--- config.mk ---
export PLATFORM = asap7
export DESIGN_NAME = mul_issue_ctrl
export DESIGN_NICKNAME = d
export VERILOG_FILES = /design/src/rtl/mul_issue_ctrl.sv
export SDC_FILE = /design/constraint.sdc
export NUM_CORES = 1
export LEC_CHECK = 0
export ABC_AREA = 1
export BUFFER_PORTS_ARGS = -buffer_cell BUFx2_ASAP7_75t_R
export CORE_MARGIN = 1.2
export CORE_UTILIZATION = 30
export CORNER = BC
export CTS_BUF_LIST = BUFx8_ASAP7_75t_R
export DETAILED_ROUTE_END_ITERATION = 6
export HOLD_SLACK_MARGIN = 15.0
export REMOVE_ABC_BUFFERS = 1
export SLEW_MARGIN = 20
export SYNTH_ARGS = -nofsm -noshare
export SYNTH_HDL_FRONTEND = slang
export SYNTH_SLANG_ARGS = --single-unit
--- constraint.sdc ---
# times in ps, capacitances in fF
create_clock -name clk -period 340 [get_ports clk]
set_input_delay 34 -clock clk [delete_from_list [all_inputs] [get_ports clk]]
set_output_delay 34 -clock clk [all_outputs]
set_load 2 [all_outputs]
--- src/rtl/mul_issue_ctrl.sv ---
// mul_issue_ctrl: execute-stage front end for the iterative 64x64->128
// unsigned shift-add multiplier core. Accepts RV64M multiply ops, feeds the
// core operand magnitudes, then sign-corrects and selects the rd value.
module mul_issue_ctrl #(
  parameter int XLEN = 64,  // the core is fixed at 64x64->128; only 64 is supported
  parameter int OP_W = 3
) (
  input  logic                clk,
  input  logic                reset,
  input  logic                flush,
  input  logic                in_valid,
  output logic                in_ready,
  input  logic [OP_W-1:0]     op,
  input  logic [XLEN-1:0]     src1,
  input  logic [XLEN-1:0]     src2,
  output logic                out_valid,
  input  logic                out_ready,
  output logic [XLEN-1:0]     result,
  output logic                busy,
  output logic                core_en,
  output logic [XLEN-1:0]     core_multiplier,
  output logic [XLEN-1:0]     core_multiplicand,
  input  logic [2*XLEN-1:0]   core_product,
  input  logic                core_compl
);

  localparam logic [1:0] ST_IDLE  = 2'd0;
  localparam logic [1:0] ST_START = 2'd1;
  localparam logic [1:0] ST_WAIT  = 2'd2;
  localparam logic [1:0] ST_DONE  = 2'd3;

  localparam logic [OP_W-1:0] OP_MUL    = OP_W'(0);
  localparam logic [OP_W-1:0] OP_MULH   = OP_W'(1);
  localparam logic [OP_W-1:0] OP_MULHSU = OP_W'(2);
  localparam logic [OP_W-1:0] OP_MULHU  = OP_W'(3);
  localparam logic [OP_W-1:0] OP_MULW   = OP_W'(4);

  localparam logic [XLEN-1:0]   ONE_X = {{(XLEN-1){1'b0}}, 1'b1};
  localparam logic [2*XLEN-1:0] ONE_P = {{(2*XLEN-1){1'b0}}, 1'b1};

  logic [1:0]        state_reg, state_next;
  logic [OP_W-1:0]   op_reg;
  logic              neg_reg;
  logic [XLEN-1:0]   mult_reg, mcand_reg, result_reg;

  logic [OP_W-1:0]   op_eff;
  logic              s1_sgn, s2_sgn, neg_in, zero_in, accept;
  logic [XLEN-1:0]   mag1, mag2, res_sel;
  logic [2*XLEN-1:0] prod_fix;

  assign accept = (state_reg == ST_IDLE) && in_valid && !flush;

  // Operand decode at accept: reserved ops fold onto MULHU, signed sources
  // become magnitudes (abs(-2^63) wraps to 2^63, which is the right unsigned value).
  always_comb begin
    op_eff = (op > OP_MULW) ? OP_MULHU : op;
    s1_sgn = (op_eff == OP_MUL) || (op_eff == OP_MULH) || (op_eff == OP_MULHSU);
    s2_sgn = (op_eff == OP_MUL) || (op_eff == OP_MULH);
    if (op_eff == OP_MULW) begin
      mag1   = {{(XLEN-32){1'b0}}, src1[31:0]};
      mag2   = {{(XLEN-32){1'b0}}, src2[31:0]};
      neg_in = 1'b0;
    end else begin
      mag1   = (s1_sgn && src1[XLEN-1]) ? (~src1 + ONE_X) : src1;
      mag2   = (s2_sgn && src2[XLEN-1]) ? (~src2 + ONE_X) : src2;
      neg_in = (s1_sgn & src1[XLEN-1]) ^ (s2_sgn & src2[XLEN-1]);
    end
    zero_in = (mag1 == '0) || (mag2 == '0);
  end

  // Sign correction of the unsigned core product and rd selection.
  always_comb begin
    prod_fix = neg_reg ? (~core_product + ONE_P) : core_product;
    case (op_reg)
      OP_MUL:  res_sel = prod_fix[XLEN-1:0];
      OP_MULW: res_sel = {{(XLEN-32){prod_fix[31]}}, prod_fix[31:0]};
      default: res_sel = prod_fix[2*XLEN-1:XLEN];
    endcase
  end

  // Next-state logic; flush overrides every transition, including DONE handoff.
  always_comb begin
    state_next = state_reg;
    case (state_reg)
      ST_IDLE:  if (accept) state_next = zero_in ? ST_DONE : ST_START;
      ST_START: state_next = ST_WAIT;
      ST_WAIT:  if (core_compl) state_next = ST_DONE;
      ST_DONE:  if (out_ready) state_next = ST_IDLE;
      default:  state_next = ST_IDLE;
    endcase
    if (flush) state_next = ST_IDLE;
  end

  // State, captured op/operands and the registered result.
  always_ff @(posedge clk) begin
    if (reset) begin
      state_reg  <= ST_IDLE;
      op_reg     <= '0;
      neg_reg    <= 1'b0;
      mult_reg   <= '0;
      mcand_reg  <= '0;
      result_reg <= '0;
    end else begin
      state_reg <= state_next;
      if (accept) begin
        op_reg    <= op_eff;
        neg_reg   <= neg_in;
        mult_reg  <= mag1;
        mcand_reg <= mag2;
        if (zero_in) result_reg <= '0;
      end
      if ((state_reg == ST_WAIT) && core_compl && !flush) result_reg <= res_sel;
    end
  end

  assign in_ready          = (state_reg == ST_IDLE);
  assign busy              = (state_reg != ST_IDLE);
  assign out_valid         = (state_reg == ST_DONE);
  assign core_en           = (state_reg == ST_START);
  assign core_multiplier   = mult_reg;
  assign core_multiplicand = mcand_reg;
  assign result            = result_reg;

  // Reserved op encodings are tolerated in hardware but flagged in simulation.
  a_reserved_op: assert property (@(posedge clk) disable iff (reset) accept |-> (op <= OP_MULW));

endmodule

==> metrics.txt, run 1 <==
delay-heaviest family, CP simple AND/OR/NAND/NOR gates; Post-DP HPWL 9.020 mm; RSZ-0062 raised after global routing false; Place WS -13.84 ps; DIE AREA 1217 um^2; Most used DFF post-synth DFFHQNx1; Leak 242.8 nW; Ports 461; outcome complete, no violations; actual slew at the worst max-slew pin 239.4 ps; Worst EP arrival 374 ps; kind of critical path in2reg; nature of the critical path startpoint input port; width of the die 34.89 um; n_diodes 0; max cap viols 0; M4 Use GR 0.04312; total grt overflow 0; Crit Path Max Fanout 10; post-route setup slack 13.15 ps; CTS clk-pin slew, worst paths 16 ps; Vias 28,258; GRT M2 Usage 0.2351; Max IR drop VDD 0.002943 V; Placed Area 358.8 um^2; CTS buffer count 17; Final Cell Area 378.8 um^2; CTS tree done; WP data required 387 ps; DR iter-0 viols 373; fmax 3060 MHz; Syn Area/Cell 0.1091 um^2; Slew Limit Fails 0; Min Hold Slack 20.18 ps; Site Rows 119; CTS Buffer Depth 2; CP endpoint kind flop; crit path cell chain BUFx2 > BUFx2 > NOR2x2 > NAND2x2 > NOR2x2 > NAND2x1 > NOR2x1 > AOI21x1 > OAI21x1 > OAI21x1 > NOR2x1 > NAND2x1 > NOR2x1 > NAND2x1 > NOR2x2 > OAI21x1 > BUFx6f > BUFx6f > NAND3x1 > AOI21x1 > BUFx2; drt total wl 10.82 mm; max_slew headroom 0.2518; Final #Nets 3,879; gp weighted congestion 0.6310; busiest grt layer M2; PwrDens 7328 nW/um^2; Clock Sinks 198; Skew-Pair Late Insertion Delay 60 ps; Slowest Stage Delay on Critical Path 25 ps; H-tree levels 4; Final Critical Period 326.8 ps; first-pass GRT wire length 15.48 mm; Syn Inst Count 2,902; share of layout cells above drive strength 1 0.3798; setup bufs post-CTS 0; initial core utilization 0.3041; fillers 5,298; crit path buf inv count 5; Min-Delay Path Class in2reg; Antenna Violating Nets Remaining 0; Fin. Hold Viols 0; Seq/Total Area, Yosys 0.1824; Area Overhead vs Synth 19.64%; Core Area 1041 um^2; post-synthesis async set-or-reset flop share 0; Synth cell types 42; PortBufs 460; vias in the first global route 25,069; global-route usage over all layers 0.1041; # DRC 0; setup tns final 0 ps; Clock Skew 7.924 ps; Ys Warns 1; post-DR wirelength/cell 2.756 um; CP max stage cell BUFx6f; Pre-Repair DR Iteration Count 5; final setup fails 0; register bit total from synthesis 198; Via-to-Cell Ratio 7.201; largest net degree at the start of global routing 51; M3 GRT Util 0.2016; Overall Power 0.002776 W; Root Driver BUFx8; Final period util 0.9613; synthesized cell area 316.6 um^2; DIE HEIGHT 34.89 um
-- what timing repair did --
item                                   CTS  global route
resized for setup                        0             0
endpoints found under the hold margin  144             0
hold buffers                           201             0
-- layout make-up --
class | count | area, um^2 | share of cell area
clock inverter | 13 | 2.202 | 0.005812
timing repair buffer | 816 | 63.51 | 0.1677
multi-input combinational | 2157 | 224.8 | 0.5933
inverter | 424 | 18.76 | 0.04953
sequential | 198 | 57.75 | 0.1525
clock buffer | 18 | 3.149 | 0.008313
tap | 298 | 8.690 | 0.02294
-- worst reg2reg max path: cells and delay by family (launching register included) --
| family | cells | stage delay [ps] |
|---|---|---|
| flip-flops | 1 | 48 |
| AND/OR/NAND/NOR | 1 | 42 |
| AO/OA/AOI/OAI | 4 | 141 |
| buffers and inverters | 2 | 55 |
-- stage by stage --
step	std cells	util
global route	3924	0.3639
CTS	3924	0.3639
detailed placement	3692	0.3447
global placement	3692	0.3447
finish	3924	0.3639
floorplan	2779	-
-- Yosys cell counts, types with 4 or more instances --
cell / n / area, um^2
NOR2x2: 18 / 2.624
BUFx16f: 16 / 5.132
BUFx3: 5 / 0.4374
OAI21x1: 221 / 25.78
BUFx6f: 5 / 0.7290
OR3x1: 6 / 0.5249
OR2x2: 11 / 0.9623
OA21x2: 254 / 25.92
BUFx2: 81 / 5.905
INVx2: 4 / 0.2333
OR4x1: 10 / 1.021
AND5x1: 22 / 2.566
AND3x1: 116 / 10.15
AO22x1: 5 / 0.6561
AND4x1: 29 / 2.960
NAND2x1: 348 / 30.44
XNOR2x2: 43 / 6.896
AO21x1: 154 / 13.47
INVx1: 419 / 18.33
AND2x2: 113 / 9.885
AOI21x1: 180 / 21.00
NAND2x2: 9 / 1.312
NOR3x1: 10 / 1.604
XOR2x2: 51 / 8.179
NAND3x1: 124 / 19.89
DFFHQNx1: 198 / 57.74
NOR2x1: 409 / 35.78
BUFx12f: 9 / 2.362
OA211x2: 10 / 1.166
-- worst paths after layout --
kind,startpoint,end,slack (ps),cells past startpoint
min reg2reg,core_multiplicand[55],core_multiplicand[55],46,2
min,core_product[102],result[38],20,5
max,src2[0],result[62],13,21
max reg2reg,op_reg[0],result[31],42,7
-- cell families (layout without fill, tap and decap cells) --
| logic type | count (synthesis) | in the layout | synth area share |
|---|---|---|---|
| compound gates | 829 | 829 | 0.2800 |
| xor+xnor | 94 | 94 | 0.04761 |
| buf+inv | 547 | 1271 | 0.1080 |
| flops | 198 | 198 | 0.1824 |
| simple gates | 1234 | 1234 | 0.3820 |
-- metal layers --
layer  vias to the layer above  wire length (um)
M7                           -                 0
M3                        1845              4991
M4                         287              1371
M2                       15264              4023
M1                       10852                 -
M6                           0                 1
M5                          10               428
-- cell usage in the layout (no fill, tap or decap), types with 3 or more instances in the layout --
cell type,netlist,routed
AND2x2,113,113
AND3x1,116,116
AND4x1,29,28
AND5x1,22,22
AO21x1,154,154
AO22x1,5,5
AOI21x1,180,180
BUFx2,81,660
BUFx3,5,126
BUFx6f,5,30
BUFx8,1,18
DFFHQNx1,198,197
INVx1,419,414
INVx2,4,8
INVx3,0,4
INVx5,0,4
NAND2x1,348,348
NAND2x2,9,9
NAND3x1,124,124
NOR2x1,409,408
NOR2x2,18,19
NOR3x1,10,10
OA211x2,10,10
OA21x2,254,254
OAI21x1,221,221
OR2x2,11,11
OR3x1,6,6
OR4x1,10,10
OR5x1,3,3
XNOR2x2,43,43
XOR2x2,51,51
-- where the power goes --
group	switching, W	internal (W)
sequential	0.0000152	0.000930
clock	0.000388	0.000273
combinational	0.000645	0.000525
total	0.00105	0.00173
(Power assumes the default switching activity.)
==> run 2: changes to the inputs <==
--- a/config.mk
+++ b/config.mk
@@ -14,6 +14,7 @@
 export DETAILED_ROUTE_END_ITERATION = 6
 export HOLD_SLACK_MARGIN = 15.0
 export REMOVE_ABC_BUFFERS = 1
+export SETUP_SLACK_MARGIN = 40.0
 export SLEW_MARGIN = 20
 export SYNTH_ARGS = -nofsm -noshare
 export SYNTH_HDL_FRONTEND = slang
==> run 2 against run 1 <==
  * Final area increased by 1.9%
  * Hold slack lost 0.58 ps
  * Die area unchanged
  * Largest cell class unchanged
  * Combinational power about the same
  * Clock power barely moved
==> metrics.txt, run 2 (synthesis gave the netlist of run 1 again) <==
total grt overflow 0 (unchanged); Slew Limit Fails 0 (unchanged); Crit Path Max Fanout 21 (+11); Fin. Hold Viols 0 (unchanged); Min-Delay Path Class in2reg; first-pass GRT wire length 15.48 mm (about the same); share of layout cells above drive strength 1 0.3997 (+0.01992); vias in the first global route 25,081 (+0.048%); fin util 0.3708 (+0.006946); WL M4 1.401 mm (+2.2%); Sw Share 0.3785 (+0.0008506); actual slew at the worst max-slew pin 192.8 ps (-46.63 ps); CP endpoint kind flop; PortBufs 460 (unchanged); Clock power frac 0.236 (-0.002); # DRC 0 (unchanged); RSZ-0062 raised after global routing true; Final Critical Period 309.0 ps (-17.85 ps); Skew-Pair Late Insertion Delay 59 ps (about the same); critical path startpoint op[0]; initial core utilization 0.3041 (unchanged); Post-DP HPWL 9.020 mm (unchanged); max layer used M6; WP data required 383 ps (-5 ps); Core Area 1041 um^2 (unchanged); Final Cell Area 386.0 um^2 (+1.9%); Site Rows 119 (unchanged); Area Overhead vs Synth 21.93%; outcome complete, no violations; final setup fails 0 (unchanged); Final period util 0.9088 (-0.05251); DR iter-0 viols 387 (+3.8%); n_diodes 0 (unchanged); Place WS -13.84 ps (unchanged); post-route setup slack 31.01 ps (+17.85 ps); Power Internal 0.001738 W (+0.63%); DIE AREA 1217 um^2 (unchanged); Clock Skew 7.454 ps (-0.4705 ps); Via-to-Cell Ratio 7.179 (-0.31%); Antenna Violating Nets Remaining 0 (unchanged); Vias 28,472 (+0.76%); PwrDens 7246 nW/um^2 (-1.1%); Ports 461 (unchanged); Slowest Stage Delay on Critical Path 35 ps (+10 ps); fmax 3236 MHz (+5.8%); Min-Delay Startpoint core_product[102]; Max IR drop VDD 0.002990 V (+1.6%); width of the die 34.89 um (unchanged); Seq pwr share 0.338 (-0.002); CTS clk-pin slew, worst paths 16 ps (about the same); kind of critical path in2reg; Final #Nets 3,921 (+1.1%); Worst EP arrival 352 ps (-22 ps); drt total wl 10.90 mm (+0.75%); Root Driver BUFx8; max cap viols 0 (unchanged); Comb power frac 0.426 (+0.005); H-tree levels 4 (unchanged); DIE HEIGHT 34.89 um (unchanged); multi-input logic area 227.6 um^2 (+1.3%); DRT M2 WL 4.026 mm (about the same); WL M3 5.041 mm (+1.0%); Placed Area 358.8 um^2 (unchanged); Leak 251.5 nW (+3.6%); setup tns final 0 ps (unchanged); global-route usage over all layers 0.1040 (about the same); commonest non-fill, non-tap cell in the layout BUFx2; Net Switching 0.001059 W (+0.99%); Pre-Repair DR Iteration Count 4 (-1); CP most frequent cell NAND2x1; gp weighted congestion 0.6310 (unchanged); worst r2r src state_reg[0]; FF+latch area 57.75 um^2 (unchanged); CTS tree done; largest net degree at the start of global routing 51 (unchanged); post-DR wirelength/cell 2.747 um (-0.32%); max_slew headroom 0.3976 (+0.1457); Overall Power 0.002797 W (+0.77%); CTS Buffer Depth 2 (unchanged); Clock Sinks 198 (unchanged); delay-heaviest family, CP buffers and inverters; fillers 5,282 (-0.30%); CTS buffer count 17 (unchanged); crit path cell chain BUFx2 > BUFx2 > INVx1 > BUFx3 > AND3x1 > BUFx4 > AOI21x1 > NAND2x1 > NAND2x1 > NOR2x1 > NAND2x1 > NOR2x1 > NAND2x1 > NOR2x2 > OAI21x1 > BUFx6f > BUFx6f > NAND3x1 > AOI21x1; crit path buf inv count 7 (+2); CP max stage cell BUFx4; most frequent cells in the layout BUFx2 (647), INVx1 (412), NOR2x1 (376), NAND2x1 (336), OA21x2 (254); nature of the critical path startpoint input port
run 2: power by group through the flow:
stage	Sequential, W	Combinational [W]	Clock [W]
CTS	0.000946	0.00116	0.000672
global route	0.000946	0.00124	0.000700
finish	0.000945	0.00119	0.000661
floorplan	0.000983	0.000819	0
detailed placement	0.000977	0.00111	0
global placement	0.000977	0.00111	0
run 2: timing repair:
action | CTS | global route
endpoints found under the setup margin | 0 | 73
endpoints found under the hold margin | 144 | 0
gates resized for setup | 0 | 70
setup buffers | 0 | 40
hold buffers | 200 | 0
run 2: final timing paths:
check	endpoint	slack, ps	cells after the start
setup / recovery	result[46]	31	19
hold / removal	result[38]	20	5
setup reg to reg	core_multiplier[22]	53	6
hold reg to reg	core_multiplicand[55]	46	2
run 2: final cells by class:
type	count	area share
Multi-Input combinational cell	2158	0.5896
Timing Repair Buffer	857	0.1757
Sequential cell	198	0.1496
Inverter	424	0.04872
Tap cell	298	0.02251
Clock buffer	18	0.008158
Clock inverter	13	0.005703
run 2: tightest hold or removal path, stage by stage:
cell and delay (ps):
BUFx2 13, NAND2x1 6, AND3x1 14, OAI21x1 10, AOI21x1 8
run 2: metal layers:
metal	global-route usage	vias up
M1	-	10936
M2	0.2353	15389
M3	0.2015	1861
M4	0.04312	276
M5	0.02850	10
M6	0	0
M7	0	-
run 2: through the flow:
step | cells | hold WS, ps
final | 3966 | 19.60
after global routing | 3966 | 15.17
after CTS | 3923 | 15.08
after detailed placement | 3692 | 45.40
after global placement | 3692 | 45.13
after floorplan | 2779 | 28.73
==> run 3: changes to the inputs <==
--- a/config.mk
+++ b/config.mk
@@ -5,7 +5,7 @@
 export SDC_FILE = /design/constraint.sdc
 export NUM_CORES = 1
 export LEC_CHECK = 0
-export ABC_AREA = 1
+export ABC_AREA = 0
 export BUFFER_PORTS_ARGS = -buffer_cell BUFx2_ASAP7_75t_R
 export CORE_MARGIN = 1.2
 export CORE_UTILIZATION = 30
==> run 3 against run 2 <==
  * Routed wire length shrank 12%
  * Sequential power up 1%
  * Clock power about the same
  * Final area fell by 14%
  * Critical path type unchanged
  * Largest power group unchanged
==> metrics.txt, run 3 <==
Pre-Repair DR Iteration Count 6 (+2); outcome complete, no violations; global-route usage over all layers 0.1097 (+0.005661); Seq/Total Area, Yosys 0.2213 (+0.03897); CP endpoint kind flop; Min-Delay Path Class in2reg; Vias 24,992 (-12%); Clock Skew 5.106 ps (-2.348 ps); Place WS -60.12 ps (-46.28 ps); CTS tree done; width of the die 31.89 um (-8.6%); Core Area 858.2 um^2 (-18%); FF+latch area 57.75 um^2 (unchanged); CTS buffer count 17 (unchanged); Syn Inst Count 2,292 (-21%); post-route setup slack 25.92 ps (-5.084 ps); PwrDens 7976 nW/um^2 (+10%); vias in the first global route 22,178 (-12%); max cap viols 0 (unchanged); Reg2Reg Depth 8 (+2); DRT M2 WL 3.451 mm (-14%); Ports 461 (unchanged); post-synth top area cell DFFHQNx1; fmax 3184 MHz (-1.6%); Crit Path Max Fanout 8 (-62%); Final period util 0.9238 (+0.01495); drt total wl 9.543 mm (-12%); Slew Limit Fails 0 (unchanged); Synth cell types 35 (-17%); largest net degree at the start of global routing 75 (+47%); initial core utilization 0.3040 (about the same); top-area cell type share of the netlist area 0.2213 (+0.03897); count leader, synth INVx1; commonest non-fill, non-tap cell in the layout BUFx2; Fin. Hold Viols 0 (unchanged); post-DR wirelength/cell 2.914 um (+6.1%); max_slew headroom 0.4936 (+0.09599); Most used DFF post-synth DFFHQNx1; n_diodes 0 (unchanged); CP endpoint result[3]; share of layout cells above drive strength 1 0.4950 (+0.09533); Worst EP arrival 366 ps (+14 ps); Root Driver BUFx8; Area Overhead vs Synth 27.24%; kind of critical path in2reg; # DRC 0 (unchanged); multi-input logic area 178.3 um^2 (-22%); RSZ-0062 raised after global routing true; worst r2r src neg_reg; Reg2Reg Setup Slack 54 ps (about the same); Ys Warns 1 (unchanged); register bit total from synthesis 198 (unchanged); total grt overflow 0 (unchanged); synthesized cell area 260.9 um^2 (-18%); DP Cell Count 3,218 (-13%); PortBufs 460 (unchanged); post-synthesis async set-or-reset flop share 0 (unchanged); DIE HEIGHT 31.89 um (-8.6%); Antenna Violating Nets Remaining 0 (unchanged); Site Rows 108 (-9.2%); final setup fails 0 (unchanged); Final #Nets 3,256 (-17%); Post-DP HPWL 7.725 mm (-14%); WP data required 391 ps (+9 ps); WL M4 1.256 mm (-10%); Non-Filler Instances 3,275 (-17%); Skew-Pair Late Insertion Delay 57 ps (-3 ps); Final Critical Period 314.1 ps (+5.084 ps); gp weighted congestion 0.6217 (-1.5%); nature of the critical path startpoint input port; Syn Area/Cell 0.1138 um^2 (+4.3%); WL M3 4.404 mm (-13%); first-pass GRT wire length 13.51 mm (-13%); most frequent cells in the layout BUFx2 (464), INVx1 (332), BUFx3 (331), DFFHQNx1 (197), OR3x1 (196); worst r2r dst result[42]; CTS clk-pin slew, worst paths 16 ps (about the same); H-tree levels 4 (unchanged); CTS Buffer Depth 2 (unchanged); Leak 231.0 nW (-8.2%); Max IR drop VDD 0.003022 V (+1.1%); actual slew at the worst max-slew pin 162.1 ps (-30.72 ps); critical path startpoint src2[14]; Synth area leaders DFFHQNx1 (22%), XNOR2x2 (8.1%), OR3x1 (6.8%), OA211x2 (6.5%), OR4x1 (5.8%); DR iter-0 viols 571 (+48%); Clock Sinks 198 (unchanged); DIE AREA 1017 um^2 (-16%); top post-synthesis cells by count INVx1 (333), OR3x1 (203), DFFHQNx1 (198); fillers 4,417 (-16%); Via-to-Cell Ratio 7.631 (+6.3%)
## run 3: cell types whose count changed in the layout (fill, tap and decap cells not counted), sizes merged, moves of 135 or more
cell | before | now
NOR2 | 427 | 69
NAND2 | 357 | 157
OAI21 | 221 | 22
OR3 | 6 | 203
AOI21 | 180 | 20
OA21 | 254 | 106
OR4 | 10 | 148
OA211 | 10 | 145
## run 3: kinds of logic (layout without fill, tap and decap cells)
| family | count (synthesis) | in the layout | share of synthesized area |
|---|---|---|---|
| AOI/OAI and AO/OA | 549 | 549 | 0.2408 |
| xor gates and xnor gates | 216 | 216 | 0.1328 |
| buffers and inverters | 480 | 1192 | 0.09719 |
| DFF | 198 | 198 | 0.2213 |
| and+or+nand+nor | 849 | 849 | 0.3078 |
## run 3: worst max-delay path, stage by stage
cell	delay (ps)
BUFx2	12
OR4x1	36
OR4x2	42
OR3x1	31
OA22x2	22
NAND2x1	8
AND5x1	29
AND5x1	32
AND5x2	28
AOI22x1	17
BUFx6f	20
BUFx12f	14
BUFx12f	15
AO21x1	15
## run 3: worst min-delay path by stage
stage / start / end / slack [ps] / cells past startpoint
after CTS: src2[19] / core_multiplicand[19] / 15 / 3
final: src2[19] / core_multiplicand[19] / 22 / 3
after detailed placement: core_multiplicand[37] / core_multiplicand[37] / 40 / 1
after global placement: core_multiplier[62] / core_multiplier[62] / 40 / 1
after floorplan: reset / core_multiplicand[32] / 29 / 1
after global routing: src2[19] / core_multiplicand[19] / 16 / 3
## run 3: power breakdown
| group | internal [W] | switching, W | total, W | leakage [nW] |
|---|---|---|---|---|
| Combinational | 0.000566 | 0.000469 | 0.00104 | 195 |
| Sequential | 0.000929 | 0.0000249 | 0.000954 | 32.4 |
| Clock | 0.000272 | 0.000385 | 0.000658 | 3.86 |
| Total | 0.00177 | 0.000879 | 0.00265 | 231 |
## run 3: cell type report
| cell class | count | share of cell area |
|---|---|---|
| Multi-Input combinational cell | 1614 | 0.5373 |
| Timing Repair Buffer | 827 | 0.2040 |
| Sequential cell | 198 | 0.1740 |
| Inverter | 333 | 0.04393 |
| Tap cell | 271 | 0.02381 |
| Clock buffer | 18 | 0.009488 |
| Clock inverter | 14 | 0.007424 |
## run 3: per-layer routing
| metal | vias up | GRT usage | share of wire |
|---|---|---|---|
| M3 | 1892 | 0.2150 | 0.46 |
| M6 | 0 | 0.0006132 | 0.00063 |
| M4 | 274 | 0.04653 | 0.13 |
| M5 | 8 | 0.03281 | 0.045 |
| M1 | 9485 | - | - |
| M2 | 13333 | 0.2404 | 0.36 |
| M7 | - | 0 | 0 |
## run 3: through the flow
stage	total power [W]	utilization	TNS, ps	instance area [um^2]	hold WS, ps
final	0.002647	0.3868	0	331.9	21.66
after global placement	0.002007	0.3762	-2763	322.9	40.34
after detailed placement	0.002005	0.3762	-3007	322.9	40.27
after CTS	0.002653	0.3864	0	331.6	15.28
after floorplan	0.001673	-	-30693	250.1	29.26
after global routing	0.002723	0.3868	0	331.9	15.57
## run 3: timing repair
| action | in CTS | in global routing |
|---|---|---|
| hold buffers | 14 | 0 |
| setup buffers | 8 | 0 |
| gates resized for setup | 31 | 7 |
| cloned | 3 | 0 |
| hold endpoints to repair | 12 | 0 |
| pin swaps | 55 | 15 |
| setup endpoints to repair | 64 | 64 |
